Note: the PDK is modified. The flow below ran on ASAP7 with modified .lib files, in which the cells' delays, pin capacitances and power were randomly rescaled. The results are therefore not those of the original ASAP7. The other PDK files (.lef, .gds, wire RC) are unchanged.

==> config.mk <==
export PLATFORM = asap7
export DESIGN_NAME = uart_tx_core
export DESIGN_NICKNAME = d
export VERILOG_FILES = /design/src/rtl/uart_tx_core.sv
export SDC_FILE = /design/constraint.sdc
export NUM_CORES = 1
export LEC_CHECK = 0
export ABC_CLOCK_PERIOD_IN_PS = 800
export BC_NLDM_LIB_FILES = /design/modified/asap7sc7p5t_AO_RVT_FF_nldm_211120.lib /design/modified/asap7sc7p5t_INVBUF_RVT_FF_nldm_220122.lib /design/modified/asap7sc7p5t_OA_RVT_FF_nldm_211120.lib /design/modified/asap7sc7p5t_SIMPLE_RVT_FF_nldm_211120.lib /design/modified/asap7sc7p5t_SEQ_RVT_FF_nldm_220123.lib
export BUFFER_PORTS_ARGS = -buffer_cell BUFx2_ASAP7_75t_R
export CAP_MARGIN = 20
export CORE_UTILIZATION = 44
export CORNER = BC
export DETAILED_ROUTE_END_ITERATION = 16
export PLACE_DENSITY_LB_ADDON = 0.2
export SYNTH_ARGS = -nofsm -noshare
export SYNTH_HDL_FRONTEND = slang
export SYNTH_SLANG_ARGS = --single-unit
==> constraint.sdc <==
# times in ps, capacitances in fF
create_clock -name CLK -period 800 [get_ports CLK]
set_input_delay 40 -clock CLK [delete_from_list [all_inputs] [get_ports CLK]]
set_output_delay 40 -clock CLK [all_outputs]
set_load 1 [all_outputs]
==> src/rtl/uart_tx_core.sv <==
// uart_tx_core
//   Serialises one byte per request as an LSB-first UART frame:
//   start (0), data[0..7], optional parity, stop (1).
//   Every bit is held for the latched prescale count of CLK cycles.
//   A prescale of 0 is treated as 1.
//
// Ports
//   CLK        in   1  system clock; all state changes on the rising edge
//   RST        in   1  asynchronous active-high reset
//   P_DATA     in   8  byte to send; sampled on acceptance
//   DATA_VALID in   1  send request; single-cycle or held; ignored while busy
//   PAR_EN     in   1  1 = append a parity bit; sampled on acceptance
//   PAR_TYP    in   1  0 = even parity, 1 = odd parity; sampled on acceptance
//   prescale   in   6  CLK cycles per serial bit; sampled on acceptance
//   TX_OUT     out  1  serial line, driven from a flop; idles high
//   busy       out  1  registered; high while a frame is in flight
module uart_tx_core (
  input  logic       CLK,
  input  logic       RST,
  input  logic [7:0] P_DATA,
  input  logic       DATA_VALID,
  input  logic       PAR_EN,
  input  logic       PAR_TYP,
  input  logic [5:0] prescale,
  output logic       TX_OUT,
  output logic       busy
);

  // Encodings kept identical to the legacy localparam values.
  typedef enum logic [2:0] {
    IDLE   = 3'd0,
    START  = 3'd1,
    DATA   = 3'd2,
    PARITY = 3'd3,
    STOP   = 3'd4
  } state_t;

  state_t     state;
  logic [5:0] bit_cnt;
  logic [2:0] bit_idx;
  logic [7:0] data_q;
  logic       par_en_q;
  logic       par_typ_q;
  logic [5:0] ps_q;

  logic       bit_done;
  logic [2:0] next_idx;
  logic       par_bit;

  // ps_q is never 0 outside IDLE, so ps_q - 1 cannot wrap mid-frame.
  assign bit_done = (bit_cnt == (ps_q - 6'd1));
  assign next_idx = bit_idx + 3'd1;
  // Even parity is the XOR of the data bits; odd parity inverts it.
  assign par_bit  = (^data_q) ^ par_typ_q;

  always_ff @(posedge CLK or posedge RST) begin
    if (RST) begin
      state     <= IDLE;
      TX_OUT    <= 1'b1;
      busy      <= 1'b0;
      bit_cnt   <= '0;
      bit_idx   <= '0;
      data_q    <= '0;
      par_en_q  <= 1'b0;
      par_typ_q <= 1'b0;
      ps_q      <= '0;
    end else begin
      case (state)
        IDLE: begin
          TX_OUT  <= 1'b1;
          busy    <= 1'b0;
          bit_cnt <= '0;
          bit_idx <= '0;
          if (DATA_VALID) begin
            // Acceptance edge: latch everything and start the start bit now.
            data_q    <= P_DATA;
            par_en_q  <= PAR_EN;
            par_typ_q <= PAR_TYP;
            ps_q      <= (prescale == 6'd0) ? 6'd1 : prescale;
            TX_OUT    <= 1'b0;
            busy      <= 1'b1;
            state     <= START;
          end
        end

        START: begin
          if (bit_done) begin
            bit_cnt <= '0;
            bit_idx <= '0;
            TX_OUT  <= data_q[0];
            state   <= DATA;
          end else begin
            bit_cnt <= bit_cnt + 6'd1;
          end
        end

        DATA: begin
          if (bit_done) begin
            bit_cnt <= '0;
            if (bit_idx == 3'd7) begin
              if (par_en_q) begin
                TX_OUT <= par_bit;
                state  <= PARITY;
              end else begin
                TX_OUT <= 1'b1;
                state  <= STOP;
              end
            end else begin
              bit_idx <= next_idx;
              TX_OUT  <= data_q[next_idx];
            end
          end else begin
            bit_cnt <= bit_cnt + 6'd1;
          end
        end

        PARITY: begin
          if (bit_done) begin
            bit_cnt <= '0;
            TX_OUT  <= 1'b1;
            state   <= STOP;
          end else begin
            bit_cnt <= bit_cnt + 6'd1;
          end
        end

        STOP: begin
          if (bit_done) begin
            // Back in IDLE on this edge, so a held request is accepted on the next.
            bit_cnt <= '0;
            bit_idx <= '0;
            TX_OUT  <= 1'b1;
            busy    <= 1'b0;
            state   <= IDLE;
          end else begin
            bit_cnt <= bit_cnt + 6'd1;
          end
        end

        default: begin
          TX_OUT  <= 1'b1;
          busy    <= 1'b0;
          bit_cnt <= '0;
          bit_idx <= '0;
          state   <= IDLE;
        end
      endcase
    end
  end

endmodule

==> asap7_excerpts/config.mk <==
# From asap7/config.mk (excerpt)
# A value set with ?= is a default, which the design's own settings replace.
export DONT_USE_CELLS          = *x1p*_ASAP7* *xp*_ASAP7*
export DONT_USE_CELLS          += SDF* ICG*
export PLACE_DENSITY ?= 0.60
export MIN_ROUTING_LAYER       ?= M2
export MIN_CLK_ROUTING_LAYER   ?= M4
export MAX_ROUTING_LAYER       ?= M7
==> asap7_excerpts/tech.lef <==
# From asap7/lef/asap7_tech_1x_201209.lef (excerpt)
LAYER M1
  TYPE ROUTING ;
  DIRECTION VERTICAL ;
  PITCH 0.036 ;
  WIDTH 0.018 ;
END M1
LAYER M2
  TYPE ROUTING ;
  DIRECTION HORIZONTAL ;
  WIDTH 0.018 ;
  PITCH 0.045 0.036 ;
END M2
LAYER M3
  TYPE ROUTING ;
  DIRECTION VERTICAL ;
  PITCH 0.036 ;
  WIDTH 0.018 ;
END M3
LAYER M4
  TYPE ROUTING ;
  DIRECTION HORIZONTAL ;
  PITCH 0.048 ;
  WIDTH 0.024 ;
END M4
LAYER M5
  TYPE ROUTING ;
  DIRECTION VERTICAL ;
  PITCH 0.048 ;
  WIDTH 0.024 ;
END M5
LAYER M6
  TYPE ROUTING ;
  DIRECTION HORIZONTAL ;
  PITCH 0.064 ;
  WIDTH 0.032 ;
END M6
LAYER M7
  TYPE ROUTING ;
  DIRECTION VERTICAL ;
  PITCH 0.064 ;
  WIDTH 0.032 ;
  TYPE ROUTING ;
  DIRECTION VERTICAL ;
END M7
# From asap7/lef/asap7sc7p5t_28_R_1x_220121a.lef (excerpt)
SITE asap7sc7p5t
  CLASS CORE ;
  SIZE 0.054 BY 0.270 ;
END asap7sc7p5t
==> asap7_excerpts/setRC.tcl <==
# From asap7/setRC.tcl (excerpt)
# Resistance in kohm and capacitance in fF, per um of wire. Final timing uses extracted values instead.
set_layer_rc -layer M2 -resistance 4.62311E-02 -capacitance 1.84542E-01
set_layer_rc -layer M3 -resistance 3.63251E-02 -capacitance 1.53955E-01
set_layer_rc -layer M4 -resistance 2.03083E-02 -capacitance 1.89434E-01
set_layer_rc -layer M5 -resistance 1.93005E-02 -capacitance 1.71593E-01
set_layer_rc -layer M6 -resistance 1.18619E-02 -capacitance 1.76146E-01
set_layer_rc -layer M7 -resistance 1.25311E-02 -capacitance 1.47030E-01
set_wire_rc -signal -resistance 3.23151E-02 -capacitance 1.73323E-01
set_wire_rc -clock -resistance 5.13971E-02 -capacitance 1.44549E-01
==> asap7_excerpts/modified/cells.lib <==
/* modified .lib: these are not the original PDK's values */
/* Excerpt of the modified library that the flow read. It holds, for a selection of cell families,
   the type with the most instances after synthesis. It also covers part of the worst setup path
   after synthesis. Some of that path's arcs have their delay table, with only the index points near
   the path's slews and loads. Where several tables fit an arc's edges, the slowest sets its delay;
   tables that set no delay on this path are left out. Further tables are examples, with their first
   few index points only. All files have the units and conditions of the first. Everything else is
   left out. */
/* /design/modified/asap7sc7p5t_AO_RVT_FF_nldm_211120.lib (modified) */
library (asap7sc7p5t_AO_RVT_FF_nldm_211120) {
  delay_model : table_lookup;
  capacitive_load_unit (1,ff);
  leakage_power_unit : "1pW";
  time_unit : "1ps";
  voltage_unit : "1V";
  input_threshold_pct_fall : 50;
  input_threshold_pct_rise : 50;
  nom_voltage : 0.77;
  output_threshold_pct_fall : 50;
  output_threshold_pct_rise : 50;
  slew_lower_threshold_pct_fall : 10;
  slew_lower_threshold_pct_rise : 10;
  slew_upper_threshold_pct_fall : 90;
  slew_upper_threshold_pct_rise : 90;
  lu_table_template (delay_template_7x7_x1) {
    variable_1 : input_net_transition;
    variable_2 : total_output_net_capacitance;
  }
  cell (AO21x1_ASAP7_75t_R) {
    area : 0.08748;
    leakage_power () {
      value : 50.8494;
    }
    pin (Y) {
      direction : output;
      function : "(A1 * A2) + (B)";
      max_capacitance : 46.08;
    }
    pin (A1) {
      direction : input;
      capacitance : 0.731609;
    }
    pin (A2) {
      direction : input;
      capacitance : 0.748324;
    }
    pin (B) {
      direction : input;
      capacitance : 0.748666;
    }
  }
  cell (AOI211x1_ASAP7_75t_R) {
    area : 0.17496;
    pin (Y) {
      direction : output;
      function : "(!A1 * !B * !C) + (!A2 * !B * !C)";
      max_capacitance : 46.08;
      timing () {
        related_pin : "B";
        timing_sense : negative_unate;
        timing_type : combinational;
        when : "(!A1 * A2 * !C)";
        cell_rise (delay_template_7x7_x1) {
          index_1 ("20, 40");
          index_2 ("5.76, 11.52");
          values ( \
            "50.105, 83.9464", \
            "57.6158, 91.6567" \
          );
        }
      }
    }
    pin (A1) {
      direction : input;
      capacitance : 1.08061;
    }
    pin (A2) {
      direction : input;
      capacitance : 1.17646;
    }
    pin (B) {
      direction : input;
      capacitance : 1.15059;
    }
    pin (C) {
      direction : input;
      capacitance : 1.25042;
    }
  }
}
/* /design/modified/asap7sc7p5t_INVBUF_RVT_FF_nldm_220122.lib (modified) */
library (asap7sc7p5t_INVBUF_RVT_FF_nldm_211120) {
  lu_table_template (delay_template_7x7_x1) {
    variable_1 : input_net_transition;
    variable_2 : total_output_net_capacitance;
  }
  cell (BUFx2_ASAP7_75t_R) {
    area : 0.0729;
    leakage_power () {
      value : 61.7548;
    }
    pin (Y) {
      direction : output;
      function : "A";
      max_capacitance : 92.16;
      timing () {
        related_pin : "A";
        timing_sense : positive_unate;
        timing_type : combinational;
        cell_rise (delay_template_7x7_x1) {
          index_1 ("5, 10");
          index_2 ("1.44, 2.88, 5.76");
          values ( \
            "18.2229, 21.507, 27.3306", \
            "20.4125, 23.6883, 29.5154" \
          );
        }
      }
    }
    pin (A) {
      direction : input;
      capacitance : 0.519338;
    }
  }
  cell (INVx1_ASAP7_75t_R) {
    area : 0.04374;
    leakage_power () {
      value : 25.1145;
    }
    pin (Y) {
      direction : output;
      function : "!A";
      max_capacitance : 46.08;
      timing () {
        related_pin : "A";
        timing_sense : negative_unate;
        timing_type : combinational;
        cell_rise (delay_template_7x7_x1) {
          index_1 ("5, 10, 20");
          index_2 ("0.72, 1.44");
          values ( \
            "9.36947, 12.9321", \
            "12.0358, 15.9658", \
            "15.8091, 21.0294" \
          );
        }
      }
    }
    pin (A) {
      direction : input;
      capacitance : 0.533298;
    }
  }
}
/* /design/modified/asap7sc7p5t_OA_RVT_FF_nldm_211120.lib (modified) */
library (asap7sc7p5t_OA_RVT_FF_nldm_211120) {
  lu_table_template (delay_template_7x7_x1) {
    variable_1 : input_net_transition;
    variable_2 : total_output_net_capacitance;
  }
  power_lut_template (power_template_7x7_x1) {
    variable_1 : input_transition_time;
    variable_2 : total_output_net_capacitance;
  }
  cell (OA211x2_ASAP7_75t_R) {
    area : 0.11664;
    pin (Y) {
      direction : output;
      function : "(A1 * B * C) + (A2 * B * C)";
      max_capacitance : 92.16;
      timing () {
        related_pin : "B";
        timing_sense : positive_unate;
        timing_type : combinational;
        when : "(A1 * A2 * C)";
        cell_fall (delay_template_7x7_x1) {
          index_1 ("10, 20");
          index_2 ("1.44, 2.88");
          values ( \
            "48.335, 53.4536", \
            "53.9023, 59.0282" \
          );
        }
      }
    }
    pin (A1) {
      direction : input;
      capacitance : 0.568224;
    }
    pin (A2) {
      direction : input;
      capacitance : 0.59894;
    }
    pin (B) {
      direction : input;
      capacitance : 0.458868;
    }
    pin (C) {
      direction : input;
      capacitance : 0.469624;
    }
  }
  cell (OA21x2_ASAP7_75t_R) {
    area : 0.10206;
    leakage_power () {
      value : 63.9322;
    }
    pin (Y) {
      direction : output;
      function : "(A1 * B) + (A2 * B)";
      max_capacitance : 92.16;
      timing () {
        related_pin : "A1";
        timing_sense : positive_unate;
        timing_type : combinational;
        cell_rise (delay_template_7x7_x1) {
          index_1 ("80, 160, 320");
          index_2 ("1.44, 2.88");
          values ( \
            "52.9096, 57.5837", \
            "65.4447, 70.5056", \
            "81.2506, 87.0486" \
          );
        }
      }
      internal_power () {
        related_pin : "B";
        when : "(!A1 * A2)";
        rise_power (power_template_7x7_x1) {
          index_1 ("5, 10, 20");
          index_2 ("1.44, 2.88");
          values ( \
            "0.121605, 0.127233", \
            "0.118301, 0.123555", \
            "0.115637, 0.119397" \
          );
        }
      }
    }
    pin (A1) {
      direction : input;
      capacitance : 0.649275;
    }
    pin (A2) {
      direction : input;
      capacitance : 0.680915;
    }
    pin (B) {
      direction : input;
      capacitance : 0.668137;
    }
  }
}
/* /design/modified/asap7sc7p5t_SIMPLE_RVT_FF_nldm_211120.lib (modified) */
library (asap7sc7p5t_SIMPLE_RVT_FF_nldm_250407) {
  lu_table_template (delay_template_7x7) {
    variable_1 : input_net_transition;
    variable_2 : total_output_net_capacitance;
  }
  power_lut_template (power_template_7x7) {
    variable_1 : input_transition_time;
    variable_2 : total_output_net_capacitance;
  }
  cell (AND3x1_ASAP7_75t_R) {
    area : 0.08748;
    cell_leakage_power : 28.3722;
    leakage_power () {
      value : 28.3722;
    }
    pin (Y) {
      direction : output;
      function : "(A * B * C)";
      max_capacitance : 46.08;
      timing () {
        related_pin : "A";
        timing_sense : positive_unate;
        timing_type : combinational;
        cell_rise (delay_template_7x7) {
          index_1 ("5, 10");
          index_2 ("0.72, 1.44");
          values ( \
            "22.2878, 25.9102", \
            "24.0647, 27.6668" \
          );
        }
      }
    }
    pin (A) {
      direction : input;
      capacitance : 0.738254;
    }
    pin (B) {
      direction : input;
      capacitance : 0.692065;
    }
    pin (C) {
      direction : input;
      capacitance : 0.729321;
    }
  }
  cell (NAND2x1_ASAP7_75t_R) {
    area : 0.08748;
    cell_leakage_power : 40.1625;
    leakage_power () {
      value : 40.1625;
    }
    pin (Y) {
      direction : output;
      function : "(!A) + (!B)";
      max_capacitance : 46.08;
      timing () {
        related_pin : "A";
        timing_sense : negative_unate;
        timing_type : combinational;
        cell_rise (delay_template_7x7) {
          index_1 ("5, 10");
          index_2 ("0.72, 1.44");
          values ( \
            "13.7262, 17.2702", \
            "16.6273, 20.1925" \
          );
        }
      }
      internal_power () {
        related_pin : "B";
        rise_power (power_template_7x7) {
          index_1 ("5, 10");
          index_2 ("0.72, 1.44");
          values ( \
            "0.225323, 0.246351", \
            "0.205508, 0.223752" \
          );
        }
      }
    }
    pin (A) {
      direction : input;
      capacitance : 1.17609;
    }
    pin (B) {
      direction : input;
      capacitance : 1.1778;
    }
  }
  cell (NOR2x1_ASAP7_75t_R) {
    area : 0.08748;
    cell_leakage_power : 36.2396;
    leakage_power () {
      value : 36.2396;
    }
    pin (Y) {
      direction : output;
      function : "(!A * !B)";
      max_capacitance : 46.08;
      timing () {
        related_pin : "A";
        timing_sense : negative_unate;
        timing_type : combinational;
        cell_rise (delay_template_7x7) {
          index_1 ("5, 10, 20");
          index_2 ("0.72, 1.44");
          values ( \
            "9.74749, 12.4614", \
            "11.4984, 14.2988", \
            "13.754, 17.093" \
          );
        }
      }
    }
    pin (A) {
      direction : input;
      capacitance : 1.15481;
    }
    pin (B) {
      direction : input;
      capacitance : 1.17044;
    }
  }
  cell (OR3x1_ASAP7_75t_R) {
    area : 0.08748;
    cell_leakage_power : 36.4034;
    leakage_power () {
      value : 36.4034;
    }
    pin (Y) {
      direction : output;
      function : "(A) + (B) + (C)";
      max_capacitance : 46.08;
    }
    pin (A) {
      direction : input;
      capacitance : 0.673306;
    }
    pin (B) {
      direction : input;
      capacitance : 0.631583;
    }
    pin (C) {
      direction : input;
      capacitance : 0.665656;
    }
  }
  cell (OR4x1_ASAP7_75t_R) {
    area : 0.10206;
    pin (Y) {
      direction : output;
      function : "(A) + (B) + (C) + (D)";
      max_capacitance : 46.08;
      timing () {
        related_pin : "D";
        timing_sense : positive_unate;
        timing_type : combinational;
        cell_fall (delay_template_7x7) {
          index_1 ("20, 40");
          index_2 ("0.72, 1.44, 2.88");
          values ( \
            "45.5569, 50.2858, 57.9968", \
            "49.4545, 54.2838, 62.106" \
          );
        }
      }
    }
    pin (A) {
      direction : input;
      capacitance : 0.676638;
    }
    pin (B) {
      direction : input;
      capacitance : 0.632054;
    }
    pin (C) {
      direction : input;
      capacitance : 0.630704;
    }
    pin (D) {
      direction : input;
      capacitance : 0.649356;
    }
  }
  cell (TIEHIx1_ASAP7_75t_R) {
    area : 0.04374;
    cell_leakage_power : 0.423775;
    leakage_power () {
      value : 0.423775;
    }
    pin (H) {
      direction : output;
      function : "1";
    }
  }
  cell (XNOR2x1_ASAP7_75t_R) {
    area : 0.17496;
    pin (Y) {
      direction : output;
      function : "(A * B) + (!A * !B)";
      max_capacitance : 46.08;
      timing () {
        related_pin : "A";
        timing_sense : positive_unate;
        timing_type : combinational;
        when : "B";
        cell_fall (delay_template_7x7) {
          index_1 ("20, 40, 80");
          index_2 ("1.44, 2.88, 5.76");
          values ( \
            "24.7171, 28.699, 36.2857", \
            "29.8899, 33.9386, 41.5504", \
            "37.0038, 41.1817, 48.9775" \
          );
        }
      }
    }
    pin (A) {
      direction : input;
      capacitance : 1.86615;
    }
    pin (B) {
      direction : input;
      capacitance : 1.88616;
    }
  }
  cell (XNOR2x2_ASAP7_75t_R) {
    area : 0.16038;
    cell_leakage_power : 72.5516;
    leakage_power () {
      value : 72.5516;
    }
    pin (Y) {
      direction : output;
      function : "(A * B) + (!A * !B)";
      max_capacitance : 92.16;
    }
    pin (A) {
      direction : input;
      capacitance : 1.20129;
    }
    pin (B) {
      direction : input;
      capacitance : 1.12592;
    }
  }
}
/* /design/modified/asap7sc7p5t_SEQ_RVT_FF_nldm_220123.lib (modified) */
library (asap7sc7p5t_SEQ_RVT_FF_nldm_220123) {
  lu_table_template (delay_template_7x7) {
    variable_1 : input_net_transition;
    variable_2 : total_output_net_capacitance;
  }
  power_lut_template (passive_power_template_7x1) {
    variable_1 : input_transition_time;
  }
  cell (DFFASRHQNx1_ASAP7_75t_R) {
    area : 0.37908;
    leakage_power () {
      value : 74.3617;
    }
    pin (QN) {
      direction : output;
      function : "IQN";
      max_capacitance : 46.08;
      timing () {
        related_pin : "CLK";
        timing_sense : non_unate;
        timing_type : rising_edge;
        cell_fall (delay_template_7x7) {
          index_1 ("5, 10, 20");
          index_2 ("1.44, 2.88, 5.76");
          values ( \
            "78.8594, 91.1754, 109.96", \
            "81.8569, 94.1743, 112.954", \
            "87.3091, 99.6432, 118.423" \
          );
        }
      }
    }
    pin (CLK) {
      direction : input;
      capacitance : 0.4629;
      internal_power () {
        when : "(!D * !RESETN * !SETN * !QN)";
        rise_power (passive_power_template_7x1) {
          index_1 ("5, 10");
          values ( \
            "0.16725, 0.16483" \
          );
        }
      }
    }
    pin (D) {
      direction : input;
      capacitance : 0.573555;
    }
    pin (RESETN) {
      direction : input;
      capacitance : 0.738676;
    }
    pin (SETN) {
      direction : input;
      capacitance : 1.0713;
    }
    ff (IQN,IQNN) {
      clear : "!SETN";
      clocked_on : "CLK";
      next_state : "!D";
      preset : "!RESETN";
    }
  }
}
(results with the modified .lib)
# Cells and area after synthesis, for the excerpt's cell types
[synth_cells_by_type]
columns = ["cell_type", "count", "area_um2"]
rows = [
  ["DFFASRHQNx1", 30, 11.372],
  ["NAND2x1", 26, 2.274],
  ["OA21x2", 23, 2.347],
  ["INVx1", 14, 0.612],
  ["AO21x1", 12, 1.050],
  ["XNOR2x2", 10, 1.604],
  ["AND3x1", 9, 0.787],
  ["BUFx2", 9, 0.656],
  ["OR3x1", 5, 0.437],
  ["OA211x2", 3, 0.350],
  ["NOR2x1", 3, 0.262],
  ["OR4x1", 2, 0.204],
  ["AOI211x1", 1, 0.175],
  ["XNOR2x1", 1, 0.175],
  ["TIEHIx1", 1, 0.044],
  ["types not in the excerpt (21)", 42, 5.161],
  ["total", 191, 27.512],
]

# Cell delays on the worst setup path before layout
# OpenSTA, ideal clock, no wires.
[synth_path_start]
kind = "reg2reg"
launch_clock_arrival_ps = 0.0
[synth_arcs]
columns = ["cell_type", "pins", "edge_in_out", "in_slew_ps", "output_load_fF", "cell_delay_ps"]
rows = [
  ["DFFASRHQNx1", "CLK to QN", "rise to fall", 0.0, 4.27, 97.2],
  ["XNOR2x1", "A to Y", "fall to fall", 65.2, 3.28, 39.6],
  ["OR4x1", "D to Y", "fall to fall", 35.2, 0.45, 46.7],
  ["OA211x2", "B to Y", "fall to fall", 15.1, 2.22, 53.9],
  ["AOI211x1", "B to Y", "fall to rise", 23.6, 6.60, 56.4],
  ["OA21x2", "A1 to Y", "rise to rise", 98.9, 2.81, 60.4],
  ["AO32x2", "A2 to Y", "rise to rise", 26.2, 0.57, 36.2],
]
[synth_capture]
arrival_ps = 390.5
required_ps = 770.0
setup_slack_ps = 379.4

(results with the modified .lib)
==> flow_summary_export.csv <==
group,metric,value,unit
finish,nNetsFinal,273,
sta,max_freq,2.21,GHz
worst_setup_path,path_cells,"NAND2x2 -> OA21x2",
global_route,grt_max_degree,31,
worst_setup_path,cp-start-kind,"register",
power_and_ir_drop,seqPwrFrac,34.8,%
finish,seq_area,11.4,µm²
power_and_ir_drop,powerDensity,1810,nW/µm²
clocking,postCtsSetupBuffers,0,
clocking,cts_max_level,2,
finish,final_cell_count_no_fill,311,
route,routed_wl,433,µm
worst_setup_path,cpPeakStageDelay,176,ps
sta,fin_ws,348,ps
die,coreArea,59.2,µm²
power_and_ir_drop,comb_power_share,8.7,%
placed_design,place_congestion,0.549,
clocking,cts_num_sinks,30,
finish,multi_input_area,14.7,µm²
die,io_pins,21,
power_and_ir_drop,p_sw_share,39.0,%
route,drt-pass1-iter-count,3,
placed_design,post-place-ws,360,ps
route,first_iter_violations,26,
clocking,insertion_delay,54,ps
finish,area_growth,20.8,%
yosys,ys_warn_count,1,
clocking,ctsResizeCount,0,
sta,worst_slew_pin_slew,242,ps
die,die_h,9.91,µm
job,drv_cap,0,
worst_setup_path,r2r_cells,2,
finish,fin_util,56.1,%
power_and_ir_drop,p_clk_share,56.6,%
worst_setup_path,cp_data_arrival_time,480,ps
global_route,grt_usage,5.95,%
global_route,grt_overflow,0,
yosys,synth_cell_types,36,
placed_design,hpwl,317,µm
finish,final_cell_mix,"BUFx2, DFFASRHQNx1, TIEHIx1",
placed_design,dp_cells,287,
die,rows,28,
run_status,status,"finished, final reports clean",
power_and_ir_drop,irDropWorstVdd,449,µV
power_and_ir_drop,p_int,36.6,µW
worst_setup_path,critPathRequiredTime,828,ps
global_route,grt_pass1_wl,763,µm
sta,fin_crit_sh,56.5,%
worst_setup_path,r2r_end,"data_q[2]",
sta,hold_viol_final,0,
clocking,cts_buffers,5,
worst_setup_path,path_max_fanout,29,
clocking,clockBufferDepth,2,
sta,slew_headroom,24.5,%
route,ant_nets,0,
yosys,ys_ff_latch,30,
global_route,grt_pass1_vias,1683,
finish,drive_gt1_share,41.2,%
sta,fin_hold_ws,12.3,ps
worst_setup_path,cp-end-kind,"register",
hold_path,min_path_type,"input pin to asynchronous set/reset pin",
worst_setup_path,crit_buf_inv,0,
sta,period_minus_slack,452,ps
clocking,cts.clk_slew.worst_paths,31,ps
worst_setup_path,critPathKind,"register to register",
clocking,cts_root_buffer,"BUFx2",
finish,antennaDiodeCount,0,
route,post_drt_wl_per_cell,1.39,µm
worst_setup_path,crit_family,"simple AND/OR/NAND/NOR gates",
yosys,synth_area,27.5,µm²
sta,slew_violations,0,
sta,setup_tns,0,ps
die,dieArea,98.1,µm²
worst_setup_path,r2r_slack,348,ps
route,vias,1792,
yosys,seq_area_frac_synth,41.3,%
die,initial_core_util,46.5,%
yosys,synth_area_per_cell,0.144,µm²
power_and_ir_drop,switchingPower,23.4,µW
sta,skew,4.84,ps
sta,finalSetupViolations,0,
finish,fillCellCount,327,
yosys,netlist_instances,191,
power_and_ir_drop,p_leak,0.0108,µW
die,die_w,9.91,µm
route,drcViolationCount,0,
worst_setup_path,cp_slowest_cell,"NAND2x2",
sta,rsz0062_at_grt,"no",
worst_setup_path,rr_startpoint,"state[2]",
finish,final_common_cell,"BUFx2",
clocking,cts_tree,"done",
route,vias_per_cell,5.76,
placed_design,port_buffers,20,
-- through the flow --
stage	power, µW	area, µm²
floorplan	23.7	28.8
global placement	25.6	31.2
detailed placement	25.6	31.2
CTS	60.5	33.2
global route	62.6	33.2
finish	60.0	33.2
-- worst max-delay path by stage --
| stage | end | start | cells after the start | slack, ps |
|---|---|---|---|---|
| detailed placement | bit_idx[1] | ps_q[0] | 6 | 360 |
| floorplan | bit_idx[1] | bit_cnt[3] | 6 | 379 |
| CTS | bit_idx[1] | ps_q[0] | 6 | 350 |
| global route | data_q[2] | state[2] | 2 | 333 |
| global placement | TX_OUT | state[1] | 6 | 361 |
| finish | data_q[2] | state[2] | 2 | 348 |
-- layout make-up --
class	count	area share, %
Timing Repair Buffer	37	8.16
Inverter	15	2.02
Multi-Input combinational cell	135	44.2
Clock buffer	7	2.28
Clock inverter	1	0.263
Sequential cell	30	34.2
Tap cell	56	4.91
Tie cell	30	3.95
-- state kept, by name, summed over array words and instances, names as in the netlist --
signal and flops:
state 3, data_q 8, bit_cnt 6, TX_OUT 1
ps_q 6, bit_idx 3, par_en_q 1, busy 1
par_typ_q 1
-- worst register-to-register path: stages (launching register included) --
cell and delay (ps):
DFFASRHQNx1 173, NAND2x2 180, OA21x2 74
-- timing repair --
item,in CTS,in global routing
setup endpoints to repair,0,0
endpoints found under the hold margin,41,0
hold buffers,16,0
-- Yosys cell counts (all sizes together) --
master,number,area share (%)
AND2,7,2.2
OR2,2,0.64
AOI22,2,1.1
XOR2,6,3.5
INV,15,2.4
TIEHI,1,0.16
AO32,3,1.3
OR4,2,0.74
AO221,1,0.53
OR3,6,2.0
NAND2,27,8.8
OR5,1,0.42
OAI21,2,0.85
AO211,1,0.85
AO21,13,4.2
AO22,1,0.48
DFFASRHQN,30,41
NOR2,4,1.5
BUF,10,2.9
AOI21,3,1.3
AND4,5,1.9
OA21,23,8.5
AND3,9,2.9
XNOR2,11,6.5
OA211,3,1.3
NAND3,2,1.2
AOI211,1,0.64
-- power by group through the flow --
stage          Sequential, µW  Clock, µW  Combinational, µW
2_1_floorplan            21.6          0               2.10
5_1_grt                  20.9       36.1               5.65
3_5_place_dp             21.5          0               4.04
4_1_cts                  20.8       34.4               5.18
6_report                 20.8       33.9               5.20
3_3_place_gp             21.5          0               4.06
-- routing by layer --
metal  global-route usage, %  wire, µm
M7                         0         0
M6                         0         0
M2                      14.5       195
M3                      10.3       190
M4                      2.60        34
M5                      2.02        12
-- logic make-up (layout without fill, tap and decap cells) --
group / after synthesis / after routing / share of synthesized area (%)
xor+xnor: 17 / 17 / 9.96
simple gates: 65 / 65 / 22.2
buf+inv: 25 / 60 / 5.35
compound gates: 53 / 53 / 21.0
other cells: 1 / 30 / 0.159
flops: 30 / 30 / 41.3
Note: power is estimated with default switching activity, not from simulation.
